This design was run with modified .lib files in place of the original ASAP7 PDK's. Gate delays, capacitances and power were changed (see the excerpt below), so these are not the results of the original ASAP7. The PDK's .lef, .gds and wire RC files are unchanged.

<file path="src/rtl/inst_queue_pkg.sv">
// Shared constants and helpers for the dual-issue instruction queue.
//  D_WIDTH   instruction / PC width
//  IQ_DEPTH  default queue depth
//  CNT_*     push/pop count encodings
//  legal_cnt folds the unused encoding 3 onto "none"
package inst_queue_pkg;

   localparam int D_WIDTH  = 32;
   localparam int IQ_DEPTH = 8;

   localparam logic [1:0] CNT_NONE = 2'd0;
   localparam logic [1:0] CNT_ONE  = 2'd1;
   localparam logic [1:0] CNT_TWO  = 2'd2;

   function automatic logic [1:0] legal_cnt(input logic [1:0] cnt);
      return (cnt == 2'd3) ? CNT_NONE : cnt;
   endfunction

endpackage

</file>
<file path="src/rtl/iq_ram.sv">
// Storage array for the instruction queue.
//  clk                      clock
//  wr_en_a/addr_a/data_a    write port A (older pushed instruction)
//  wr_en_b/addr_b/data_b    write port B (younger pushed instruction)
//  rd_addr_a/rd_data_a      asynchronous read port A
//  rd_addr_b/rd_data_b      asynchronous read port B
// Contents are never reset; the queue masks stale entries with its valid flags.
module iq_ram
   import inst_queue_pkg::*;
#(
   parameter  int DEPTH = IQ_DEPTH,
   parameter  int DW    = 2 * D_WIDTH,
   localparam int AW    = $clog2(DEPTH)
) (
   input  logic          clk,
   input  logic          wr_en_a,
   input  logic [AW-1:0] wr_addr_a,
   input  logic [DW-1:0] wr_data_a,
   input  logic          wr_en_b,
   input  logic [AW-1:0] wr_addr_b,
   input  logic [DW-1:0] wr_data_b,
   input  logic [AW-1:0] rd_addr_a,
   output logic [DW-1:0] rd_data_a,
   input  logic [AW-1:0] rd_addr_b,
   output logic [DW-1:0] rd_data_b
);

   logic [DW-1:0] mem [DEPTH];

   // The two write addresses are always tail and tail+1, so they never collide.
   always_ff @(posedge clk) begin
      if (wr_en_a) mem[wr_addr_a] <= wr_data_a;
      if (wr_en_b) mem[wr_addr_b] <= wr_data_b;
   end

   assign rd_data_a = mem[rd_addr_a];
   assign rd_data_b = mem[rd_addr_b];

endmodule

</file>
<file path="src/rtl/inst_queue.sv">
// Dual-issue instruction queue between fetch and decode.
//  i_CLK, i_RST           clock, synchronous active-high reset
//  i_Flush                branch redirect: empties the queue next cycle
//  i_PushCntF             0/1/2 instructions pushed (3 = none)
//  i_Inst1F/i_PC1F        older fetched instruction and PC
//  i_Inst2F/i_PC2F        younger fetched instruction and PC
//  o_ReadyF               at least two free entries
//  i_PopCntD              0/1/2 instructions retired by decode (3 = none)
//  o_Inst1D/o_PC1D        oldest entry (0 when o_Valid1D=0)
//  o_Inst2D/o_PC2D        second-oldest entry (0 when o_Valid2D=0)
//  o_Valid1D/o_Valid2D    occupancy >= 1 / >= 2
//  o_Count                occupancy
module inst_queue
   import inst_queue_pkg::*;
#(
   parameter int DEPTH   = IQ_DEPTH,
   parameter int I_WIDTH = D_WIDTH
) (
   input  logic                   i_CLK,
   input  logic                   i_RST,
   input  logic                   i_Flush,
   input  logic [1:0]             i_PushCntF,
   input  logic [I_WIDTH-1:0]     i_Inst1F,
   input  logic [I_WIDTH-1:0]     i_Inst2F,
   input  logic [I_WIDTH-1:0]     i_PC1F,
   input  logic [I_WIDTH-1:0]     i_PC2F,
   output logic                   o_ReadyF,
   input  logic [1:0]             i_PopCntD,
   output logic [I_WIDTH-1:0]     o_Inst1D,
   output logic [I_WIDTH-1:0]     o_Inst2D,
   output logic [I_WIDTH-1:0]     o_PC1D,
   output logic [I_WIDTH-1:0]     o_PC2D,
   output logic                   o_Valid1D,
   output logic                   o_Valid2D,
   output logic [$clog2(DEPTH):0] o_Count
);

   localparam int AW = $clog2(DEPTH);
   localparam int CW = AW + 1;
   localparam int EW = 2 * I_WIDTH;

   logic [AW-1:0] head;
   logic [AW-1:0] tail;
   logic [CW-1:0] count;

   logic [1:0]    push_req;
   logic [1:0]    pop_req;
   logic [1:0]    push_eff;
   logic [1:0]    pop_eff;
   logic          ready;
   logic          clear;

   logic          wr_en_a;
   logic          wr_en_b;
   logic [EW-1:0] rd_data_a;
   logic [EW-1:0] rd_data_b;

   assign clear = i_RST | i_Flush;

   always_comb begin
      push_req = legal_cnt(i_PushCntF);
      pop_req  = legal_cnt(i_PopCntD);
      // Ready comes only from the registered count, so a push can never
      // land on an entry being popped in the same cycle.
      ready    = (CW'(DEPTH) - count) >= CW'(2);
      push_eff = ready ? push_req : CNT_NONE;
      // Clamp to occupancy; when the request exceeds count, count is 0 or 1.
      pop_eff  = (CW'(pop_req) > count) ? count[1:0] : pop_req;
   end

   assign wr_en_a = !clear && (push_eff != CNT_NONE);
   assign wr_en_b = !clear && (push_eff == CNT_TWO);

   iq_ram #(
      .DEPTH (DEPTH),
      .DW    (EW)
   ) u_ram (
      .clk       (i_CLK),
      .wr_en_a   (wr_en_a),
      .wr_addr_a (tail),
      .wr_data_a ({i_Inst1F, i_PC1F}),
      .wr_en_b   (wr_en_b),
      .wr_addr_b (tail + AW'(1)),
      .wr_data_b ({i_Inst2F, i_PC2F}),
      .rd_addr_a (head),
      .rd_data_a (rd_data_a),
      .rd_addr_b (head + AW'(1)),
      .rd_data_b (rd_data_b)
   );

   always_ff @(posedge i_CLK) begin
      if (clear) begin
         head  <= '0;
         tail  <= '0;
         count <= '0;
      end else begin
         head  <= head + AW'(pop_eff);
         tail  <= tail + AW'(push_eff);
         count <= count + CW'(push_eff) - CW'(pop_eff);
      end
   end

   assign o_ReadyF  = ready;
   assign o_Count   = count;
   assign o_Valid1D = (count != '0);
   assign o_Valid2D = (count >= CW'(2));

   assign o_Inst1D  = o_Valid1D ? rd_data_a[EW-1:I_WIDTH] : '0;
   assign o_PC1D    = o_Valid1D ? rd_data_a[I_WIDTH-1:0]  : '0;
   assign o_Inst2D  = o_Valid2D ? rd_data_b[EW-1:I_WIDTH] : '0;
   assign o_PC2D    = o_Valid2D ? rd_data_b[I_WIDTH-1:0]  : '0;

endmodule

</file>
<file path="config.mk">
export PLATFORM = asap7
export DESIGN_NAME = inst_queue
export DESIGN_NICKNAME = d
export VERILOG_FILES = /design/src/rtl/inst_queue_pkg.sv /design/src/rtl/iq_ram.sv /design/src/rtl/inst_queue.sv
export SDC_FILE = /design/constraint.sdc
export NUM_CORES = 1
export LEC_CHECK = 0
export ABC_AREA = 1
export BC_NLDM_LIB_FILES = /design/modified/asap7sc7p5t_AO_RVT_FF_nldm_211120.lib /design/modified/asap7sc7p5t_INVBUF_RVT_FF_nldm_220122.lib /design/modified/asap7sc7p5t_OA_RVT_FF_nldm_211120.lib /design/modified/asap7sc7p5t_SIMPLE_RVT_FF_nldm_211120.lib /design/modified/asap7sc7p5t_SEQ_RVT_FF_nldm_220123.lib
export BUFFER_PORTS_ARGS = -buffer_cell BUFx2_ASAP7_75t_R
export CAP_MARGIN = 20
export CORE_MARGIN = 1
export CORE_UTILIZATION = 56
export CORNER = BC
export CTS_CLUSTER_DIAMETER = 30
export DETAILED_ROUTE_END_ITERATION = 12
export GPL_ROUTABILITY_DRIVEN = 0
export PLACE_DENSITY = 0.79
export SETUP_SLACK_MARGIN = 10.0
export SYNTH_ARGS = -nofsm -noshare
export SYNTH_HDL_FRONTEND = slang
export SYNTH_SLANG_ARGS = --single-unit
</file>
<file path="constraint.sdc">
# times in ps, capacitances in fF
create_clock -name i_CLK -period 490 [get_ports i_CLK]
set_clock_uncertainty 20 [all_clocks]
set_input_delay 24.5 -clock i_CLK [delete_from_list [all_inputs] [get_ports i_CLK]]
set_output_delay 24.5 -clock i_CLK [all_outputs]
set_load 5 [all_outputs]
</file>
<file path="asap7_excerpts/config.mk">
# Some lines of asap7/config.mk
# A value set with ?= is a default, which the design's own settings replace.
export DONT_USE_CELLS          = *x1p*_ASAP7* *xp*_ASAP7*
export DONT_USE_CELLS          += SDF* ICG*
export PLACE_DENSITY ?= 0.60
export MIN_ROUTING_LAYER       ?= M2
export MIN_CLK_ROUTING_LAYER   ?= M4
export MAX_ROUTING_LAYER       ?= M7
</file>
<file path="asap7_excerpts/tech.lef">
# Some lines of asap7/lef/asap7_tech_1x_201209.lef
LAYER M1
  TYPE ROUTING ;
  DIRECTION VERTICAL ;
  PITCH 0.036 ;
  WIDTH 0.018 ;
END M1
LAYER M2
  TYPE ROUTING ;
  DIRECTION HORIZONTAL ;
  WIDTH 0.018 ;
  PITCH 0.045 0.036 ;
END M2
LAYER M3
  TYPE ROUTING ;
  DIRECTION VERTICAL ;
  PITCH 0.036 ;
  WIDTH 0.018 ;
END M3
LAYER M4
  TYPE ROUTING ;
  DIRECTION HORIZONTAL ;
  PITCH 0.048 ;
  WIDTH 0.024 ;
END M4
LAYER M5
  TYPE ROUTING ;
  DIRECTION VERTICAL ;
  PITCH 0.048 ;
  WIDTH 0.024 ;
END M5
LAYER M6
  TYPE ROUTING ;
  DIRECTION HORIZONTAL ;
  PITCH 0.064 ;
  WIDTH 0.032 ;
END M6
LAYER M7
  TYPE ROUTING ;
  DIRECTION VERTICAL ;
  PITCH 0.064 ;
  WIDTH 0.032 ;
  TYPE ROUTING ;
  DIRECTION VERTICAL ;
END M7
# Some lines of asap7/lef/asap7sc7p5t_28_R_1x_220121a.lef
SITE asap7sc7p5t
  CLASS CORE ;
  SIZE 0.054 BY 0.270 ;
END asap7sc7p5t
</file>
<file path="asap7_excerpts/setRC.tcl">
# Some lines of asap7/setRC.tcl
# kohm/um and fF/um, for estimates until the routed wires are extracted.
set_layer_rc -layer M2 -resistance 4.62311E-02 -capacitance 1.84542E-01
set_layer_rc -layer M3 -resistance 3.63251E-02 -capacitance 1.53955E-01
set_layer_rc -layer M4 -resistance 2.03083E-02 -capacitance 1.89434E-01
set_layer_rc -layer M5 -resistance 1.93005E-02 -capacitance 1.71593E-01
set_layer_rc -layer M6 -resistance 1.18619E-02 -capacitance 1.76146E-01
set_layer_rc -layer M7 -resistance 1.25311E-02 -capacitance 1.47030E-01
set_wire_rc -signal -resistance 3.23151E-02 -capacitance 1.73323E-01
set_wire_rc -clock -resistance 5.13971E-02 -capacitance 1.44549E-01
</file>
<file path="asap7_excerpts/modified/cells.lib">
/* Modified .lib (not the original ASAP7 values) */
/* An excerpt, not the whole library; the values are the modified ones that the flow read. Cells:
   for some kinds of gate, the type with the most total area after synthesis (run 1). Some cells of
   the worst setup path after layout (run 1) are included. Delay tables are given for some arcs of
   that path, cut to the rows and columns near its slews and loads. Of an arc's conditions, only
   those that set its delay on the path are kept. The other tables are samples, cut to their first
   index points. All files have the units and conditions of the first. Other cells, attributes and
   tables are omitted. */
/* /design/modified/asap7sc7p5t_AO_RVT_FF_nldm_211120.lib (modified) */
library (asap7sc7p5t_AO_RVT_FF_nldm_211120) {
  delay_model : table_lookup;
  capacitive_load_unit (1,ff);
  leakage_power_unit : "1pW";
  time_unit : "1ps";
  voltage_unit : "1V";
  nom_voltage : 0.77;
  lu_table_template (delay_template_7x7_x1) {
    variable_1 : input_net_transition;
    variable_2 : total_output_net_capacitance;
  }
  power_lut_template (power_template_7x7_x1) {
    variable_1 : input_transition_time;
    variable_2 : total_output_net_capacitance;
  }
  cell (AO21x1_ASAP7_75t_R) {
    area : 0.08748;
    leakage_power () {
      value : 40.1874;
    }
    pin (Y) {
      direction : output;
      function : "(A1 * A2) + (B)";
      max_capacitance : 46.08;
      timing () {
        related_pin : "A1";
        timing_sense : positive_unate;
        timing_type : combinational;
        cell_rise (delay_template_7x7_x1) {
          index_1 ("5, 10, 20");
          index_2 ("0.72, 1.44, 2.88");
          values ( \
            "18.7044, 22.1549, 28.3354", \
            "20.0362, 23.4924, 29.6646", \
            "22.2412, 25.7607, 31.9986" \
          );
        }
      }
      internal_power () {
        related_pin : "B";
        when : "(!A1 * !A2)";
        rise_power (power_template_7x7_x1) {
          index_1 ("5, 10, 20");
          index_2 ("0.72, 1.44");
          values ( \
            "0.156949, 0.164333", \
            "0.149413, 0.155489", \
            "0.145001, 0.150508" \
          );
        }
      }
    }
    pin (A1) {
      direction : input;
      capacitance : 0.582808;
    }
    pin (A2) {
      direction : input;
      capacitance : 0.596123;
    }
    pin (B) {
      direction : input;
      capacitance : 0.596395;
    }
  }
}
/* /design/modified/asap7sc7p5t_INVBUF_RVT_FF_nldm_220122.lib (modified) */
library (asap7sc7p5t_INVBUF_RVT_FF_nldm_211120) {
  lu_table_template (delay_template_7x7_x1) {
    variable_1 : input_net_transition;
    variable_2 : total_output_net_capacitance;
  }
  cell (BUFx2_ASAP7_75t_R) {
    area : 0.0729;
    leakage_power () {
      value : 42.6195;
    }
    pin (Y) {
      direction : output;
      function : "A";
      max_capacitance : 92.16;
    }
    pin (A) {
      direction : input;
      capacitance : 0.617435;
    }
  }
  cell (BUFx6f_ASAP7_75t_R) {
    area : 0.1458;
    pin (Y) {
      direction : output;
      function : "A";
      max_capacitance : 184.32;
      timing () {
        related_pin : "A";
        timing_sense : positive_unate;
        timing_type : combinational;
        cell_fall (delay_template_7x7_x1) {
          index_1 ("20, 40, 80");
          index_2 ("11.52, 23.04, 46.08");
          values ( \
            "28.6971, 35.3893, 48.1797", \
            "35.0879, 41.9244, 54.7595", \
            "44.137, 51.2126, 64.0949" \
          );
        }
      }
    }
    pin (A) {
      direction : input;
      capacitance : 1.42648;
    }
  }
  cell (INVx1_ASAP7_75t_R) {
    area : 0.04374;
    leakage_power () {
      value : 26.7453;
    }
    pin (Y) {
      direction : output;
      function : "!A";
      max_capacitance : 46.08;
    }
    pin (A) {
      direction : input;
      capacitance : 0.909342;
    }
  }
  cell (INVx8_ASAP7_75t_R) {
    area : 0.1458;
    pin (Y) {
      direction : output;
      function : "!A";
      max_capacitance : 368.64;
      timing () {
        related_pin : "A";
        timing_sense : negative_unate;
        timing_type : combinational;
        cell_rise (delay_template_7x7_x1) {
          index_1 ("10, 20, 40");
          index_2 ("23.04, 46.08, 92.16");
          values ( \
            "23.5113, 38.1123, 66.8832", \
            "29.8822, 44.4085, 73.0306", \
            "39.4172, 56.6264, 86.0074" \
          );
        }
      }
    }
    pin (A) {
      direction : input;
      capacitance : 6.81145;
    }
  }
}
/* /design/modified/asap7sc7p5t_OA_RVT_FF_nldm_211120.lib (modified) */
library (asap7sc7p5t_OA_RVT_FF_nldm_211120) {
  lu_table_template (delay_template_7x7_x1) {
    variable_1 : input_net_transition;
    variable_2 : total_output_net_capacitance;
  }
  cell (OA211x2_ASAP7_75t_R) {
    area : 0.11664;
    leakage_power () {
      value : 74.7116;
    }
    pin (Y) {
      direction : output;
      function : "(A1 * B * C) + (A2 * B * C)";
      max_capacitance : 92.16;
      timing () {
        related_pin : "B";
        timing_sense : positive_unate;
        timing_type : combinational;
        when : "(A1 * A2 * C)";
        cell_fall (delay_template_7x7_x1) {
          index_1 ("10, 20, 40");
          index_2 ("1.44, 2.88");
          values ( \
            "41.2748, 45.6458", \
            "46.0289, 50.4061", \
            "56.6083, 60.9363" \
          );
        }
      }
    }
    pin (A1) {
      direction : input;
      capacitance : 0.519519;
    }
    pin (A2) {
      direction : input;
      capacitance : 0.547602;
    }
    pin (B) {
      direction : input;
      capacitance : 0.419536;
    }
    pin (C) {
      direction : input;
      capacitance : 0.429371;
    }
  }
}
/* /design/modified/asap7sc7p5t_SIMPLE_RVT_FF_nldm_211120.lib (modified) */
library (asap7sc7p5t_SIMPLE_RVT_FF_nldm_250407) {
  lu_table_template (delay_template_7x7) {
    variable_1 : input_net_transition;
    variable_2 : total_output_net_capacitance;
  }
  power_lut_template (power_template_7x7) {
    variable_1 : input_transition_time;
    variable_2 : total_output_net_capacitance;
  }
  cell (AND2x2_ASAP7_75t_R) {
    area : 0.08748;
    cell_leakage_power : 36.5558;
    leakage_power () {
      value : 36.5558;
    }
    pin (Y) {
      direction : output;
      function : "(A * B)";
      max_capacitance : 92.16;
      timing () {
        related_pin : "A";
        timing_sense : positive_unate;
        timing_type : combinational;
        cell_rise (delay_template_7x7) {
          index_1 ("5, 10, 20");
          index_2 ("1.44, 2.88");
          values ( \
            "29.6128, 34.6834", \
            "31.5894, 36.6551", \
            "35.1169, 40.2095" \
          );
        }
      }
    }
    pin (A) {
      direction : input;
      capacitance : 0.769117;
    }
    pin (B) {
      direction : input;
      capacitance : 0.784735;
    }
  }
  cell (FAx1_ASAP7_75t_R) {
    area : 0.20412;
    cell_leakage_power : 56.7177;
    leakage_power () {
      value : 56.7177;
    }
    pin (CON) {
      direction : output;
      function : "(!A * !B) + (!A * !CI) + (!B * !CI)";
      max_capacitance : 46.08;
      timing () {
        related_pin : "A";
        timing_sense : negative_unate;
        timing_type : combinational;
        cell_rise (delay_template_7x7) {
          index_1 ("5, 10, 20");
          index_2 ("0.72, 1.44, 2.88");
          values ( \
            "15.3102, 19.4303, 27.5799", \
            "16.7864, 20.9204, 29.0942", \
            "19.4868, 23.6205, 31.8149" \
          );
        }
      }
    }
    pin (SN) {
      direction : output;
      function : "(A * B * !CI) + (A * !B * CI) + (!A * B * CI) + (!A * !B * !CI)";
      max_capacitance : 46.08;
    }
    pin (A) {
      direction : input;
      capacitance : 2.53367;
    }
    pin (B) {
      direction : input;
      capacitance : 2.78006;
    }
    pin (CI) {
      direction : input;
      capacitance : 2.0476;
    }
  }
  cell (NAND2x1_ASAP7_75t_R) {
    area : 0.08748;
    cell_leakage_power : 33.5905;
    leakage_power () {
      value : 33.5905;
    }
    pin (Y) {
      direction : output;
      function : "(!A) + (!B)";
      max_capacitance : 46.08;
      timing () {
        related_pin : "B";
        timing_sense : negative_unate;
        timing_type : combinational;
        cell_fall (delay_template_7x7) {
          index_1 ("40, 80, 160");
          index_2 ("0.72, 1.44, 2.88, 5.76");
          values ( \
            "9.46454, 12.8918, 18.26, 26.637", \
            "11.017, 15.4447, 22.6448, 33.8503", \
            "11.8481, 17.8105, 27.3138, 42.3084" \
          );
        }
      }
    }
    pin (A) {
      direction : input;
      capacitance : 1.2732;
    }
    pin (B) {
      direction : input;
      capacitance : 1.27505;
    }
  }
  cell (NOR2x1_ASAP7_75t_R) {
    area : 0.08748;
    cell_leakage_power : 36.6983;
    leakage_power () {
      value : 36.6983;
    }
    pin (Y) {
      direction : output;
      function : "(!A * !B)";
      max_capacitance : 46.08;
      timing () {
        related_pin : "A";
        timing_sense : negative_unate;
        timing_type : combinational;
        cell_rise (delay_template_7x7) {
          index_1 ("5, 10");
          index_2 ("0.72, 1.44");
          values ( \
            "7.82545, 10.0042", \
            "9.23107, 11.4793" \
          );
        }
      }
      internal_power () {
        related_pin : "B";
        rise_power (power_template_7x7) {
          index_1 ("5, 10");
          index_2 ("0.72, 1.44");
          values ( \
            "0.815888, 0.834743", \
            "0.794924, 0.810561" \
          );
        }
      }
    }
    pin (A) {
      direction : input;
      capacitance : 1.49253;
    }
    pin (B) {
      direction : input;
      capacitance : 1.51274;
    }
  }
  cell (OR3x1_ASAP7_75t_R) {
    area : 0.08748;
    cell_leakage_power : 40.7718;
    leakage_power () {
      value : 40.7718;
    }
    pin (Y) {
      direction : output;
      function : "(A) + (B) + (C)";
      max_capacitance : 46.08;
      timing () {
        related_pin : "B";
        timing_sense : positive_unate;
        timing_type : combinational;
        cell_fall (delay_template_7x7) {
          index_1 ("5, 10, 20, 40");
          index_2 ("0.72, 1.44");
          values ( \
            "32.0922, 36.3749", \
            "33.8589, 38.1304", \
            "37.5329, 41.8009", \
            "43.3991, 47.8076" \
          );
        }
      }
    }
    pin (A) {
      direction : input;
      capacitance : 0.712528;
    }
    pin (B) {
      direction : input;
      capacitance : 0.668374;
    }
    pin (C) {
      direction : input;
      capacitance : 0.704432;
    }
  }
  cell (XOR2x2_ASAP7_75t_R) {
    area : 0.16038;
    cell_leakage_power : 66.2424;
    leakage_power () {
      value : 66.2424;
    }
    pin (Y) {
      direction : output;
      function : "(A * !B) + (!A * B)";
      max_capacitance : 92.16;
      timing () {
        related_pin : "A";
        timing_sense : non_unate;
        timing_type : combinational;
        cell_rise (delay_template_7x7) {
          index_1 ("5, 10");
          index_2 ("1.44, 2.88");
          values ( \
            "47.4112, 52.7174", \
            "50.4228, 55.7375" \
          );
        }
      }
    }
    pin (A) {
      direction : input;
      capacitance : 1.2647;
    }
    pin (B) {
      direction : input;
      capacitance : 1.37381;
    }
  }
}
/* /design/modified/asap7sc7p5t_SEQ_RVT_FF_nldm_220123.lib (modified) */
library (asap7sc7p5t_SEQ_RVT_FF_nldm_220123) {
  lu_table_template (delay_template_7x7) {
    variable_1 : input_net_transition;
    variable_2 : total_output_net_capacitance;
  }
  power_lut_template (passive_power_template_7x1) {
    variable_1 : input_transition_time;
  }
  cell (DFFHQNx1_ASAP7_75t_R) {
    area : 0.2916;
    leakage_power () {
      value : 128.093;
    }
    pin (QN) {
      direction : output;
      function : "IQN";
      max_capacitance : 46.08;
    }
    pin (CLK) {
      direction : input;
      capacitance : 0.579431;
      internal_power () {
        when : "(!D * !QN)";
        fall_power (passive_power_template_7x1) {
          index_1 ("5, 10, 20");
          values ( \
            "0.817531, 0.810932, 0.805058" \
          );
        }
      }
    }
    pin (D) {
      direction : input;
      capacitance : 0.689698;
    }
    ff (IQN,IQNN) {
      clocked_on : "CLK";
      next_state : "!D";
    }
  }
  cell (DFFHQNx3_ASAP7_75t_R) {
    area : 0.32076;
    pin (QN) {
      direction : output;
      function : "IQN";
      max_capacitance : 92.16;
      timing () {
        related_pin : "CLK";
        timing_sense : non_unate;
        timing_type : rising_edge;
        cell_fall (delay_template_7x7) {
          index_1 ("10, 20, 40");
          index_2 ("2.88, 5.76, 11.52");
          values ( \
            "97.4237, 107.671, 123.704", \
            "102.699, 112.948, 128.984", \
            "110.27, 120.507, 136.546" \
          );
        }
      }
    }
    pin (CLK) {
      direction : input;
      capacitance : 0.579613;
    }
    pin (D) {
      direction : input;
      capacitance : 0.690022;
    }
    ff (IQN,IQNN) {
      clocked_on : "CLK";
      next_state : "!D";
    }
  }
}
</file>
# results with the modified .lib
# Use of the excerpt's cells after synthesis (run 1)
# synth_cells_by_type
cell_type	count	total_area_um2
DFFHQNx1	522	152.215
AO21x1	1478	129.295
NOR2x1	1108	96.928
BUFx2	284	20.704
OA211x2	167	19.479
INVx1	311	13.603
NAND2x1	127	11.110
BUFx6f	20	2.916
OR3x1	20	1.750
FAx1	3	0.612
XOR2x2	1	0.160
AND2x2	1	0.087
types not in the excerpt (26)	575	74.912
all cells	4617	523.772

# Worst setup path after layout (run 1), arc by arc
# With extracted wires. A load is pins plus wire; the timer also models wire resistance, so a delay can differ from the table's value at that load.
# layout_launch
path_type	flip-flop to output port
launch_clock_arrival_ps	110.5
# layout_arcs
cell_type	pins	edges	input_wire_delay_ps	in_slew_ps	fanout	load_fF	cell_delay_ps
DFFHQNx3	CLK -> QN	rise -> fall	0.0	21.2	3	6.68	115.5
BUFx6f	A -> Y	fall -> fall	1.3	57.4	4	12.27	38.8
INVx8	A -> Y	fall -> rise	1.8	22.8	9	23.37	29.0
BUFx12f	A -> Y	rise -> rise	7.5	50.3	35	35.62	33.1
NAND2x1	B -> Y	rise -> fall	16.0	61.2	2	2.21	17.4
OA211x2	B -> Y	fall -> fall	0.5	25.0	1	0.83	46.8
OR3x1	B -> Y	fall -> fall	0.1	17.1	1	0.58	35.6
OA211x2	B -> Y	fall -> fall	0.0	13.4	1	0.78	40.9
BUFx3	A -> Y	fall -> fall	0.1	14.6	1	5.36	26.1
# layout_capture
arrival_time_ps	521.6
t_required_ps	445.5
slack_ps	-76.1

# results with the modified .lib
==> results of run 1 <==
## cell usage in the layout (no fill, tap or decap), types with 3 or more instances in the layout
| cell | synthesis | routed |
|---|---|---|
| OA22x2 | 49 | 49 |
| FAx1 | 3 | 3 |
| NOR2x2 | 2 | 15 |
| BUFx6f | 20 | 158 |
| AOI211x1 | 12 | 12 |
| INVx4 | 1 | 6 |
| AO221x1 | 59 | 59 |
| DFFHQNx3 | 0 | 3 |
| DFFHQNx1 | 522 | 517 |
| NAND3x1 | 9 | 9 |
| AO22x1 | 52 | 46 |
| BUFx16f | 0 | 47 |
| BUFx3 | 53 | 166 |
| BUFx8 | 0 | 8 |
| AOI221x1 | 6 | 6 |
| AOI21x1 | 56 | 56 |
| OA211x2 | 167 | 167 |
| AO21x2 | 83 | 83 |
| OA21x2 | 95 | 95 |
| BUFx10 | 0 | 6 |
| AO21x1 | 1478 | 1478 |
| NAND2x2 | 4 | 13 |
| BUFx2 | 284 | 589 |
| AO22x2 | 0 | 6 |
| BUFx4 | 0 | 13 |
| NOR2x1 | 1108 | 1095 |
| OAI21x1 | 5 | 5 |
| INVx3 | 1 | 4 |
| AO32x1 | 5 | 5 |
| BUFx4f | 18 | 19 |
| OAI22x1 | 8 | 8 |
| NAND2x1 | 127 | 119 |
| INVx2 | 6 | 12 |
| BUFx12f | 43 | 48 |
| BUFx24 | 0 | 21 |
| INVx1 | 311 | 302 |
| OR3x1 | 20 | 20 |
## worst register-to-register path: cells and delay by family (launching register included)
kind | cells | stage delay [ps]
AO/OA/AOI/OAI | 3 | 184
buffers and inverters | 5 | 159
flip-flops | 1 | 108
AND/OR/NAND/NOR | 4 | 48
## routing by layer
layer | up-vias | share of wire [%]
M1 | 16960 | -
M2 | 24610 | 30
M3 | 4610 | 49
M4 | 523 | 18
M5 | 12 | 3.7
M6 | 4 | 0.049
M7 | - | 0.049
## cell type report
class	instances	area share [%]
Multi-Input combinational cell	3357	51.39
Sequential cell	522	24.69
Timing Repair Buffer	1031	18.12
Inverter	321	2.406
Clock buffer	45	1.919
Tap cell	281	1.328
Clock inverter	7	0.07562
Timing Repair inverter	3	0.07326
## final timing paths
check	from	end	slack [ps]	cells after the start
worst max register to register	o_Count[1]	u_ram.mem[2][13]	-32	12
worst min register to register	u_ram.mem[4][3]	u_ram.mem[4][3]	72	2
worst max-delay path	head[1]	o_PC1D[18]	-76	8
worst min-delay path	i_Inst1F[16]	u_ram.mem[5][48]	4	5
## flip-flops by register name (all words and copies together), names as in the netlist
| register | flops |
|---|---|
| u_ram.mem | 512 |
| tail | 3 |
| o_Count | 4 |
| head | 3 |
## power by group
part           internal (mW)  switching, mW  leakage (nW)  total [mW]
Clock                  0.705          0.664          5.94        1.37
Sequential              2.43          0.381          62.0        2.81
Combinational           1.70           1.19           200        2.89
Total                   4.84           2.23           268        7.07
## stage by stage
step	util [%]	hold slack (ps)	setup WS [ps]	instances	area, um2
2_1_floorplan	-	27.32	11.71	4617	523.8
3_3_place_gp	58.24	59.45	16.78	4930	537.3
3_5_place_dp	58.24	60.46	14.50	4930	537.3
4_1_cts	64.18	0.08295	-62.22	5443	592.1
5_1_grt	66.87	4.288	-80.20	5567	617.0
6_report	66.87	3.579	-76.14	5567	617.0
## kinds of logic (layout without fill, tap and decap cells)
group                      after synthesis  count (layout)  share of synthesized area (%)
AOI/OAI and AO/OA                     2077            2077                          38.60
buffers and inverters                  739            1407                          10.69
xor gates and xnor gates                 1               1                        0.03062
and+or+nand+nor                       1275            1276                          21.51
adders and majority gates                3               3                         0.1169
DFF                                    522             522                          29.06
## repair_timing
action                                  4_1_cts  5_1_grt
hold buffers                                440        0
pin swaps                                    15       63
endpoints found under the setup margin      130      311
endpoints found under the hold margin       522        0
cloned                                       13       57
setup buffers                                 8       70
resized for setup                           231      230
==> impl_results.md, run 1 <==
- WP data arrival: 522 ps
- Slew Limit Headroom: between 40% and 50%
- Fmax: 1766 MHz
- DR vias: 46720
- Fin crit share: 115.5%
- Die span in y: 32.58 um
- IO Pins: 270
- WL M2: slightly below 5 mm
- DR iter-0 viols: between 1000 and 1500
- First-pass GRT wire length: between 20 and 25 mm
- Avg Inst Size Synth: ~0.11 um2
- Final Routed Wirelength: about 16 mm
- Slew Viols, Final: 0
- Total power: 7.071 mW
- Later-pin clock latency in the skew report: around 110 ps
- Leak: between 200 and 300 nW
- CP Capture Type: output port
- Final setup vio count: 180
- CTS H-Tree Depth: 1
- Residual DRC: 0
- Failing checks: setup timing
- Row Count: roughly 110
- Status: complete, but fails checks
- Seq. cell area: 152.3 um2
- Wire length on M3: ~8.0 mm
- Max_cap viols: 0
- Share of cells above drive strength 1: ~29%
- Setup TNS: -7538 ps
- Critical Path Start Type: register
- Via-to-Cell Ratio: 8.393
- Initial Utilization: a little under three fifths
- Vias in the first global route: ~40000
- Clock root cell: BUFx8
- Drt first pass iters: 7
- Post-Syn Area: 523.8 um2
- RSZ-0062 raised after global routing: yes
- Seq/Total Area, Yosys: a little under 30%
- CTS tree: done
- PD cells: 11460 mW/mm2
- Dpl hpwl: about 8.6 mm
- Core area: ~900 um2
- Worst slew pin tran: around 180 ps
- Synth unique cells: 38
- Final Hold Fails: 0
- Worst-path clk slew: 23 ps
- Area contributors post-synth: DFFHQNx1, AO21x1, NOR2x1, BUFx2, OA211x2
- Req. time, crit path: approximately 450 ps
- Multi-input logic area: between 300 and 400 um2
- M2 Usage GRT: about 36%
- Die width: 32.58 um
- Asr flop ratio synth: 0%
- CP most frequent cell: OA211x2
- Global-route M3 utilization: 33.68%
- Area Growth Syn to Fin: 17.79%
- M4 Use GR: between 3 and 4%
- Slowest-stage cell, CP: DFFHQNx3
- Final antenna-violating net count: 0
- CP Class: reg -> out
- Total Routing Usage GR: approximately 16%
- Tmin final: 566.1 ps
- Worst path cell trace: BUFx6f > INVx8 > BUFx12f > NAND2x1 > OA211x2 > OR3x1 > OA211x2 > BUFx3
- Setup ws final: -76.14 ps
- Yosys warnings: 1
- Routed wl M4: slightly below 3 mm
- WL/cell: 2.944 um
- Filler instances: about 4500
- Top FF cell, synth: DFFHQNx1
- Syn Nets: between 4000 and 5000
- Synthesized instance count: about 4600
- Remaining global-route overflow: 0
- Final nets: roughly 5400
- Yosys top cell by area: DFFHQNx1
- Die area: 0.001062 mm2
- Most numerous cell in the Yosys netlist: AO21x1
- Clock buffer depth: 3
- Largest net degree at the start of global routing: about 140
- GR peak layer: M2
- #FFs+latches synth: around 520
- Share of the synthesized area in the top cell type: 29.06%
- CP Max Fanout: 35
- Peak VDD IR: roughly 0.0049 V
- Ant. Diodes: 0
- Hold WC Path Type: in -> reg
- WP buf/inv: 4
- Top cells by count, synth: AO21x1, NOR2x1, DFFHQNx1, INVx1, BUFx2
- CP delay by family, top: buffers and inverters
- Slowest stage delay, CP: ~120 ps
- Num Clock Sinks: between 500 and 600
- Clock buffer count from CTS: 28
- Number of port buffers: 269
Power figures use the tool's default switching activity.
==> inputs of run 2 (changes only) <==
--- a/config.mk
+++ b/config.mk
@@ -10,13 +10,13 @@
 export BUFFER_PORTS_ARGS = -buffer_cell BUFx2_ASAP7_75t_R
 export CAP_MARGIN = 20
 export CORE_MARGIN = 1
-export CORE_UTILIZATION = 56
+export CORE_UTILIZATION = 67
 export CORNER = BC
 export CTS_CLUSTER_DIAMETER = 30
 export DETAILED_ROUTE_END_ITERATION = 12
 export GPL_ROUTABILITY_DRIVEN = 0
-export PLACE_DENSITY = 0.79
-export SETUP_SLACK_MARGIN = 10.0
+export PLACE_DENSITY = 0.89
+export SETUP_SLACK_MARGIN = 5.0
 export SYNTH_ARGS = -nofsm -noshare
 export SYNTH_HDL_FRONTEND = slang
 export SYNTH_SLANG_ARGS = --single-unit
==> constraint.sdc (replaced) <==
# times in ps, capacitances in fF
create_clock -name i_CLK -period 700 [get_ports i_CLK]
set_clock_uncertainty 20 [all_clocks]
set_input_delay 35 -clock i_CLK [delete_from_list [all_inputs] [get_ports i_CLK]]
set_output_delay 35 -clock i_CLK [all_outputs]
set_load 5 [all_outputs]
# results with the modified .lib
==> impl_results.md, run 2 (same netlist as run 1, synthesis figures left out) <==
- Hold slack: 4.040 ps (+0.4614 ps)
- CP startpoint: head[2]
- PD cells: 8463 mW/mm2 (-26%)
- First-pass GRT wire length: 20.93 mm (-3.6%)
- Req. time, crit path: 645 ps (+200 ps)
- Worst-path clk slew: 24 ps (about the same)
- Worst path cell trace: NAND2x2 > NAND2x2 > BUFx6f > OA211x2 > NOR2x1 > OA21x2 > BUFx2
- IO Pins: 270 (unchanged)
- Multi-input logic area: 316.3 um2 (-0.24%)
- CP Max Fanout: 114 (+230%)
- Post-Layout Cell Count: 5249 (-5.7%)
- Fin crit share: about 99%
- Filler instances: 3817 (-15%)
- CP Capture Type: output port
- Comb power frac: 39.4% (-1.5 points)
- Final Hold Fails: 0 (unchanged)
- Largest reg by FF count: u_ram.mem
- Tmin final: slightly below 700 ps
- Vias in the first global route: 40340 (+2.5%)
- P_int: 3.252 mW (-33%)
- Slowest-stage cell, CP: DFFHQNx3
- Residual DRC: 0 (unchanged)
- Die span in y: 29.96 um (-8.1%)
- Largest net degree at the start of global routing: 139 (+2.2%)
- WL/cell: 2.633 um (-11%)
- Placed cells: 4810 (-2.4%)
- Setup TNS: 0 ps (+7538 ps)
- Clock buffer depth: 3 (unchanged)
- Via-to-Cell Ratio: 8.439 (+0.55%)
- Row Count: 103 (-8.0%)
- Leak: 229.6 nW (-14%)
- Final nets: 5109 (-5.4%)
- Commonest non-fill, non-tap cell in the layout: AO21x1
- CTS H-Tree Depth: 1 (unchanged)
- Crit path capture: o_Inst2D[30]
- Ant. Diodes: 0 (unchanged)
- Share of cells above drive strength 1: 24.62% (-4.6 points)
- Final Routed Wirelength: 13.82 mm (-16%)
- Max FFs per register: 512 (unchanged)
- Slowest stage delay, CP: 157 ps (+41 ps)
- Sw Ratio: 31.66% (+0.12 points)
- Later-pin clock latency in the skew report: 116 ps (+2 ps)
- Post-CTS setup buffer count: 0 (-8)
- Number of port buffers: 269 (unchanged)
- Die width: 29.96 um (-8.1%)
- Core area: 776.4 um2 (-16%)
- Final setup vio count: 0 (-100%)
- Slew Limit Headroom: 7.588% (-36 points)
- Total power: 4.759 mW (-33%)
- Seq. cell area: 152.3 um2 (about the same)
- Num Clock Sinks: 522 (unchanged)
- CP Class: reg -> out
- WP data arrival: 637 ps (+116 ps)
- DR vias: 44300 (-5.2%)
- Slew Viols, Final: 0 (unchanged)
- Clock buffer count from CTS: 28 (unchanged)
- Status: completed
- Final antenna-violating net count: 0 (unchanged)
- Remaining global-route overflow: 0 (unchanged)
- Dpl hpwl: 8.075 mm (-6.3%)
- Clock share of power: 19.3% (about the same)
- Most frequent cells in the layout: AO21x1, NOR2x1, BUFx2
- CTS tree: done
- Clock root cell: BUFx8
- Initial Utilization: 67.46% (+11 points)
- DR iter-0 viols: 1221 (+6.4%)
- RR Endpoint: u_ram.mem[0][33]
- RSZ-0062 raised after global routing: no
- Max_cap viols: 0 (unchanged)
- Fmax: approximately 1400 MHz
- Setup ws final: 7.557 ps (+83.70 ps)
- Hold WC Path Type: in -> reg
- WHS Path Cells: 6 (+1)
- Critical Path Start Type: register
- FF-to-FF path depth: 8 (-4)
- Drt first pass iters: 4 (-3)
- P_sw: 1.507 mW (-32%)
- CP most frequent cell: NAND2x2
- Seq pwr share: 41.3% (+1.5 points)
- Area Growth Syn to Fin: 7.377%
- Die area: 897.5 um2 (-15%)
- Peak VDD IR: 0.003897 V (-21%)
- Worst slack, placed: 113.8 ps (+99.28 ps)
- Reg2reg start: o_Count[0]
- Total Routing Usage GR: 17.86% (+2.0 points)
- R2r setup slk: 34 ps (+66 ps)
- Worst slew pin tran: 295.7 ps (+115.6 ps)
run 2: final cells by class:
cell class | instances | share of cell area [%]
Sequential cell | 522 | 27.08
Tap cell | 258 | 1.338
Clock inverter | 10 | 0.1244
Timing Repair Buffer | 742 | 10.70
Inverter | 321 | 2.587
Clock buffer | 40 | 1.937
Multi-Input combinational cell | 3356 | 56.24
run 2: stage by stage:
step	cell area, um2	util (%)
4_1_cts	562.4	72.43
6_report	562.4	72.44
3_5_place_dp	522.4	67.29
2_1_floorplan	523.8	-
3_3_place_gp	522.4	67.29
5_1_grt	562.4	72.44
run 2: how the worst min path moves through the flow:
stage	startpoint	to	slack, ps
2_1_floorplan	i_PC2F[0]	u_ram.mem[1][0]	38
3_3_place_gp	i_PC2F[7]	u_ram.mem[5][7]	70
3_5_place_dp	i_PC2F[9]	u_ram.mem[5][9]	70
4_1_cts	i_PopCntD[1]	head[1]	0.1
5_1_grt	i_PopCntD[1]	head[1]	3
6_report	i_PC2F[21]	u_ram.mem[6][21]	4
run 2: worst max-delay path, delay by kind of cell (launching register included):
kind	cells	cell delay, ps
compound gates	2	141
flops	1	157
buf+inv	2	85
simple gates	3	86
run 2: power groups by stage:
| stage | Combinational [mW] | Sequential [mW] | Clock, mW |
|---|---|---|---|
| after floorplan | 1.53 | 1.99 | 0 |
| after global placement | 1.78 | 2.01 | 0 |
| after detailed placement | 1.79 | 2.01 | 0 |
| after CTS | 1.85 | 1.96 | 0.908 |
| after global routing | 1.93 | 1.98 | 0.937 |
| final | 1.88 | 1.97 | 0.918 |
run 2: per-layer routing:
layer,vias up,track usage (%),wire length (um)
M1,16380,-,-
M2,23260,40.04,4108
M3,4224,38.74,6914
M4,436,4.031,2325
M5,2,3.525,470
M6,0,0,1
M7,-,0,0
run 2: what timing repair did:
action | CTS | global route
gates resized for setup | 0 | 1
endpoints found under the setup margin | 0 | 20
hold buffers | 389 | 0
hold endpoints to repair | 522 | 0
==> inputs of run 3 (changes only) <==
--- a/config.mk
+++ b/config.mk
@@ -15,6 +15,7 @@
 export CTS_CLUSTER_DIAMETER = 30
 export DETAILED_ROUTE_END_ITERATION = 12
 export GPL_ROUTABILITY_DRIVEN = 0
+export HOLD_SLACK_MARGIN = 8.0
 export PLACE_DENSITY = 0.89
 export SETUP_SLACK_MARGIN = 5.0
 export SYNTH_ARGS = -nofsm -noshare
# results with the modified .lib
==> impl_results.md, run 3 (same netlist as run 1, synthesis figures left out) <==
- Post-CTS setup buffer count: 0 (unchanged)
- Reg2reg start: o_Count[0]
- Final Hold Fails: 0 (unchanged)
- Comb power frac: 39.6% (+0.2 points)
- PD cells: 8415 mW/mm2 (-0.57%)
- Max FFs per register: 512 (unchanged)
- P_sw: 1.515 mW (+0.56%)
- Final Routed Wirelength: 14.08 mm (+1.9%)
- Commonest non-fill, non-tap cell in the layout: AO21x1
- Fin crit share: 96.15% (-2.8 points)
- RSZ-0062 raised after global routing: no
- Via-to-Cell Ratio: 8.428 (-0.13%)
- Die span in y: 29.96 um (unchanged)
- Leak: 231.6 nW (+0.83%)
- Slew Viols, Final: 0 (unchanged)
- DR vias: 44880 (+1.3%)
- Req. time, crit path: 645 ps (about the same)
- Largest reg by FF count: u_ram.mem
- Share of cells above drive strength 1: 25.75% (+1.1 points)
- Clock root cell: BUFx8
- Final core occ: 73.15% (+0.71 points)
- Fmax: 1486 MHz (+2.9%)
- Total Routing Usage GR: 18.21% (+0.35 points)
- Critical Path Start Type: register
- Ant. Diodes: 0 (unchanged)
- Num Clock Sinks: 522 (unchanged)
- Dpl hpwl: 8.075 mm (unchanged)
- Most frequent cells in the layout: AO21x1, NOR2x1, BUFx2
- Die area: 897.5 um2 (unchanged)
- Row Count: 103 (unchanged)
- Slowest-stage cell, CP: DFFHQNx3
- Initial Utilization: 67.46% (unchanged)
- Final setup vio count: 0 (unchanged)
- Design area: 567.9 um2 (+0.99%)
- WP data arrival: 618 ps (-19 ps)
- First-pass GRT wire length: 21.33 mm (+1.9%)
- Largest net degree at the start of global routing: 139 (unchanged)
- Peak VDD IR: 0.003890 V (-0.18%)
- Later-pin clock latency in the skew report: 115 ps (about the same)
- Final antenna-violating net count: 0 (unchanged)
- Startpoint of the worst hold path: i_PC1F[0]
- Status: completed
- Slowest stage delay, CP: 156 ps (about the same)
- Number of port buffers: 269 (unchanged)
- Slew Limit Headroom: 5.209% (-2.4 points)
- Core area: 776.4 um2 (unchanged)
- Hold WC Path Type: in -> reg
- Clock share of power: 19.2% (about the same)
- WL/cell: 2.643 um (+0.40%)
- Tmin final: 673.1 ps (-19.38 ps)
- Area Growth Syn to Fin: 8.434%
- Worst-path clk slew: 23 ps (about the same)
- Remaining global-route overflow: 0 (unchanged)
- Worst slew pin tran: 303.3 ps (+7.612 ps)
- CTS H-Tree Depth: 1 (unchanged)
- Setup TNS: 0 ps (unchanged)
- Drt first pass iters: 5 (+1)
- Residual DRC: 0 (unchanged)
- IO Pins: 270 (unchanged)
- CP startpoint: head[2]
- CP Max Fanout: 114 (unchanged)
- P_int: 3.263 mW (+0.34%)
- CP Class: reg -> out
- Seq pwr share: 41.2% (about the same)
- CP Capture Type: output port
- Clock buffer depth: 3 (unchanged)
- Area after DPL: 522.4 um2 (unchanged)
- DR iter-0 viols: 1257 (+2.9%)
- CTS tree: done
- Worst path cell trace: NAND2x2 > NAND2x2 > BUFx6f > OA211x2 > NOR2x1 > OA21x2 > BUFx2
- Vias in the first global route: 40710 (+0.93%)
- Clock buffer count from CTS: 28 (unchanged)
- Max_cap viols: 0 (unchanged)
- CP most frequent cell: NAND2x2
- Final nets: 5185 (+1.5%)
- Die width: 29.96 um (unchanged)
- Sw Ratio: 31.71% (+0.047 points)
[run 3: final timing paths]
| path | endpoint | slack (ps) | depth (start not counted) |
|---|---|---|---|
| hold reg to reg | u_ram.mem[3][57] | 74 | 2 |
| setup reg to reg | u_ram.mem[0][33] | 58 | 11 |
| setup / recovery | o_PC2D[6] | 27 | 7 |
| hold / removal | u_ram.mem[0][0] | 13 | 5 |
[run 3: stage by stage]
stage                     hold slack [ps]  instances  setup slack (ps)  total power [mW]
after floorplan                     37.82       4617             212.7             3.519
after global placement              69.62       4810             125.4             3.789
after detailed placement            70.29       4810             113.8             3.804
after CTS                           8.022       5325             18.98             4.737
after global routing                12.70       5325             16.35             4.863
final                               12.90       5325             26.94             4.779
[run 3: repair_timing]
action                     in CTS  in global routing
gates resized for setup         0                  1
hold endpoints to repair      522                  0
hold buffers                  465                  0
setup endpoints to repair       0                 20
[run 3: layout make-up]
| class | instances | area, um2 |
|---|---|---|
| Clock inverter | 10 | 0.6998 |
| Multi-Input combinational cell | 3356 | 316.3 |
| Timing Repair Buffer | 818 | 65.70 |
| Tap cell | 258 | 7.523 |
| Inverter | 321 | 14.55 |
| Clock buffer | 40 | 10.89 |
| Fill cell | 3748 | 208.5 |
| Sequential cell | 522 | 152.3 |
[run 3: per-layer routing]
layer	share of wire [%]	wire length (um)	up-vias	track usage (%)
M4	17	2449	501	4.143
M1	-	-	16530	-
M5	3.7	527	0	3.870
M3	50	6994	4368	39.28
M7	0	0	-	0
M6	0	0	0	0
M2	29	4105	23490	40.84
[run 3: critical path, delay by kind of cell, from the launching register on]
family / cells / cell delay (ps)
buffers and inverters: 2 / 87
DFF: 1 / 156
AOI/OAI and AO/OA: 2 / 135
and+or+nand+nor: 3 / 85
[run 3: power groups by stage]
stage               combinational [mW]  sequential [mW]  clock (mW)
floorplan                         1.53             1.99           0
global placement                  1.78             2.01           0
detailed placement                1.79             2.01           0
CTS                               1.87             1.96       0.908
global route                      1.95             1.98       0.937
finish                            1.89             1.97       0.919
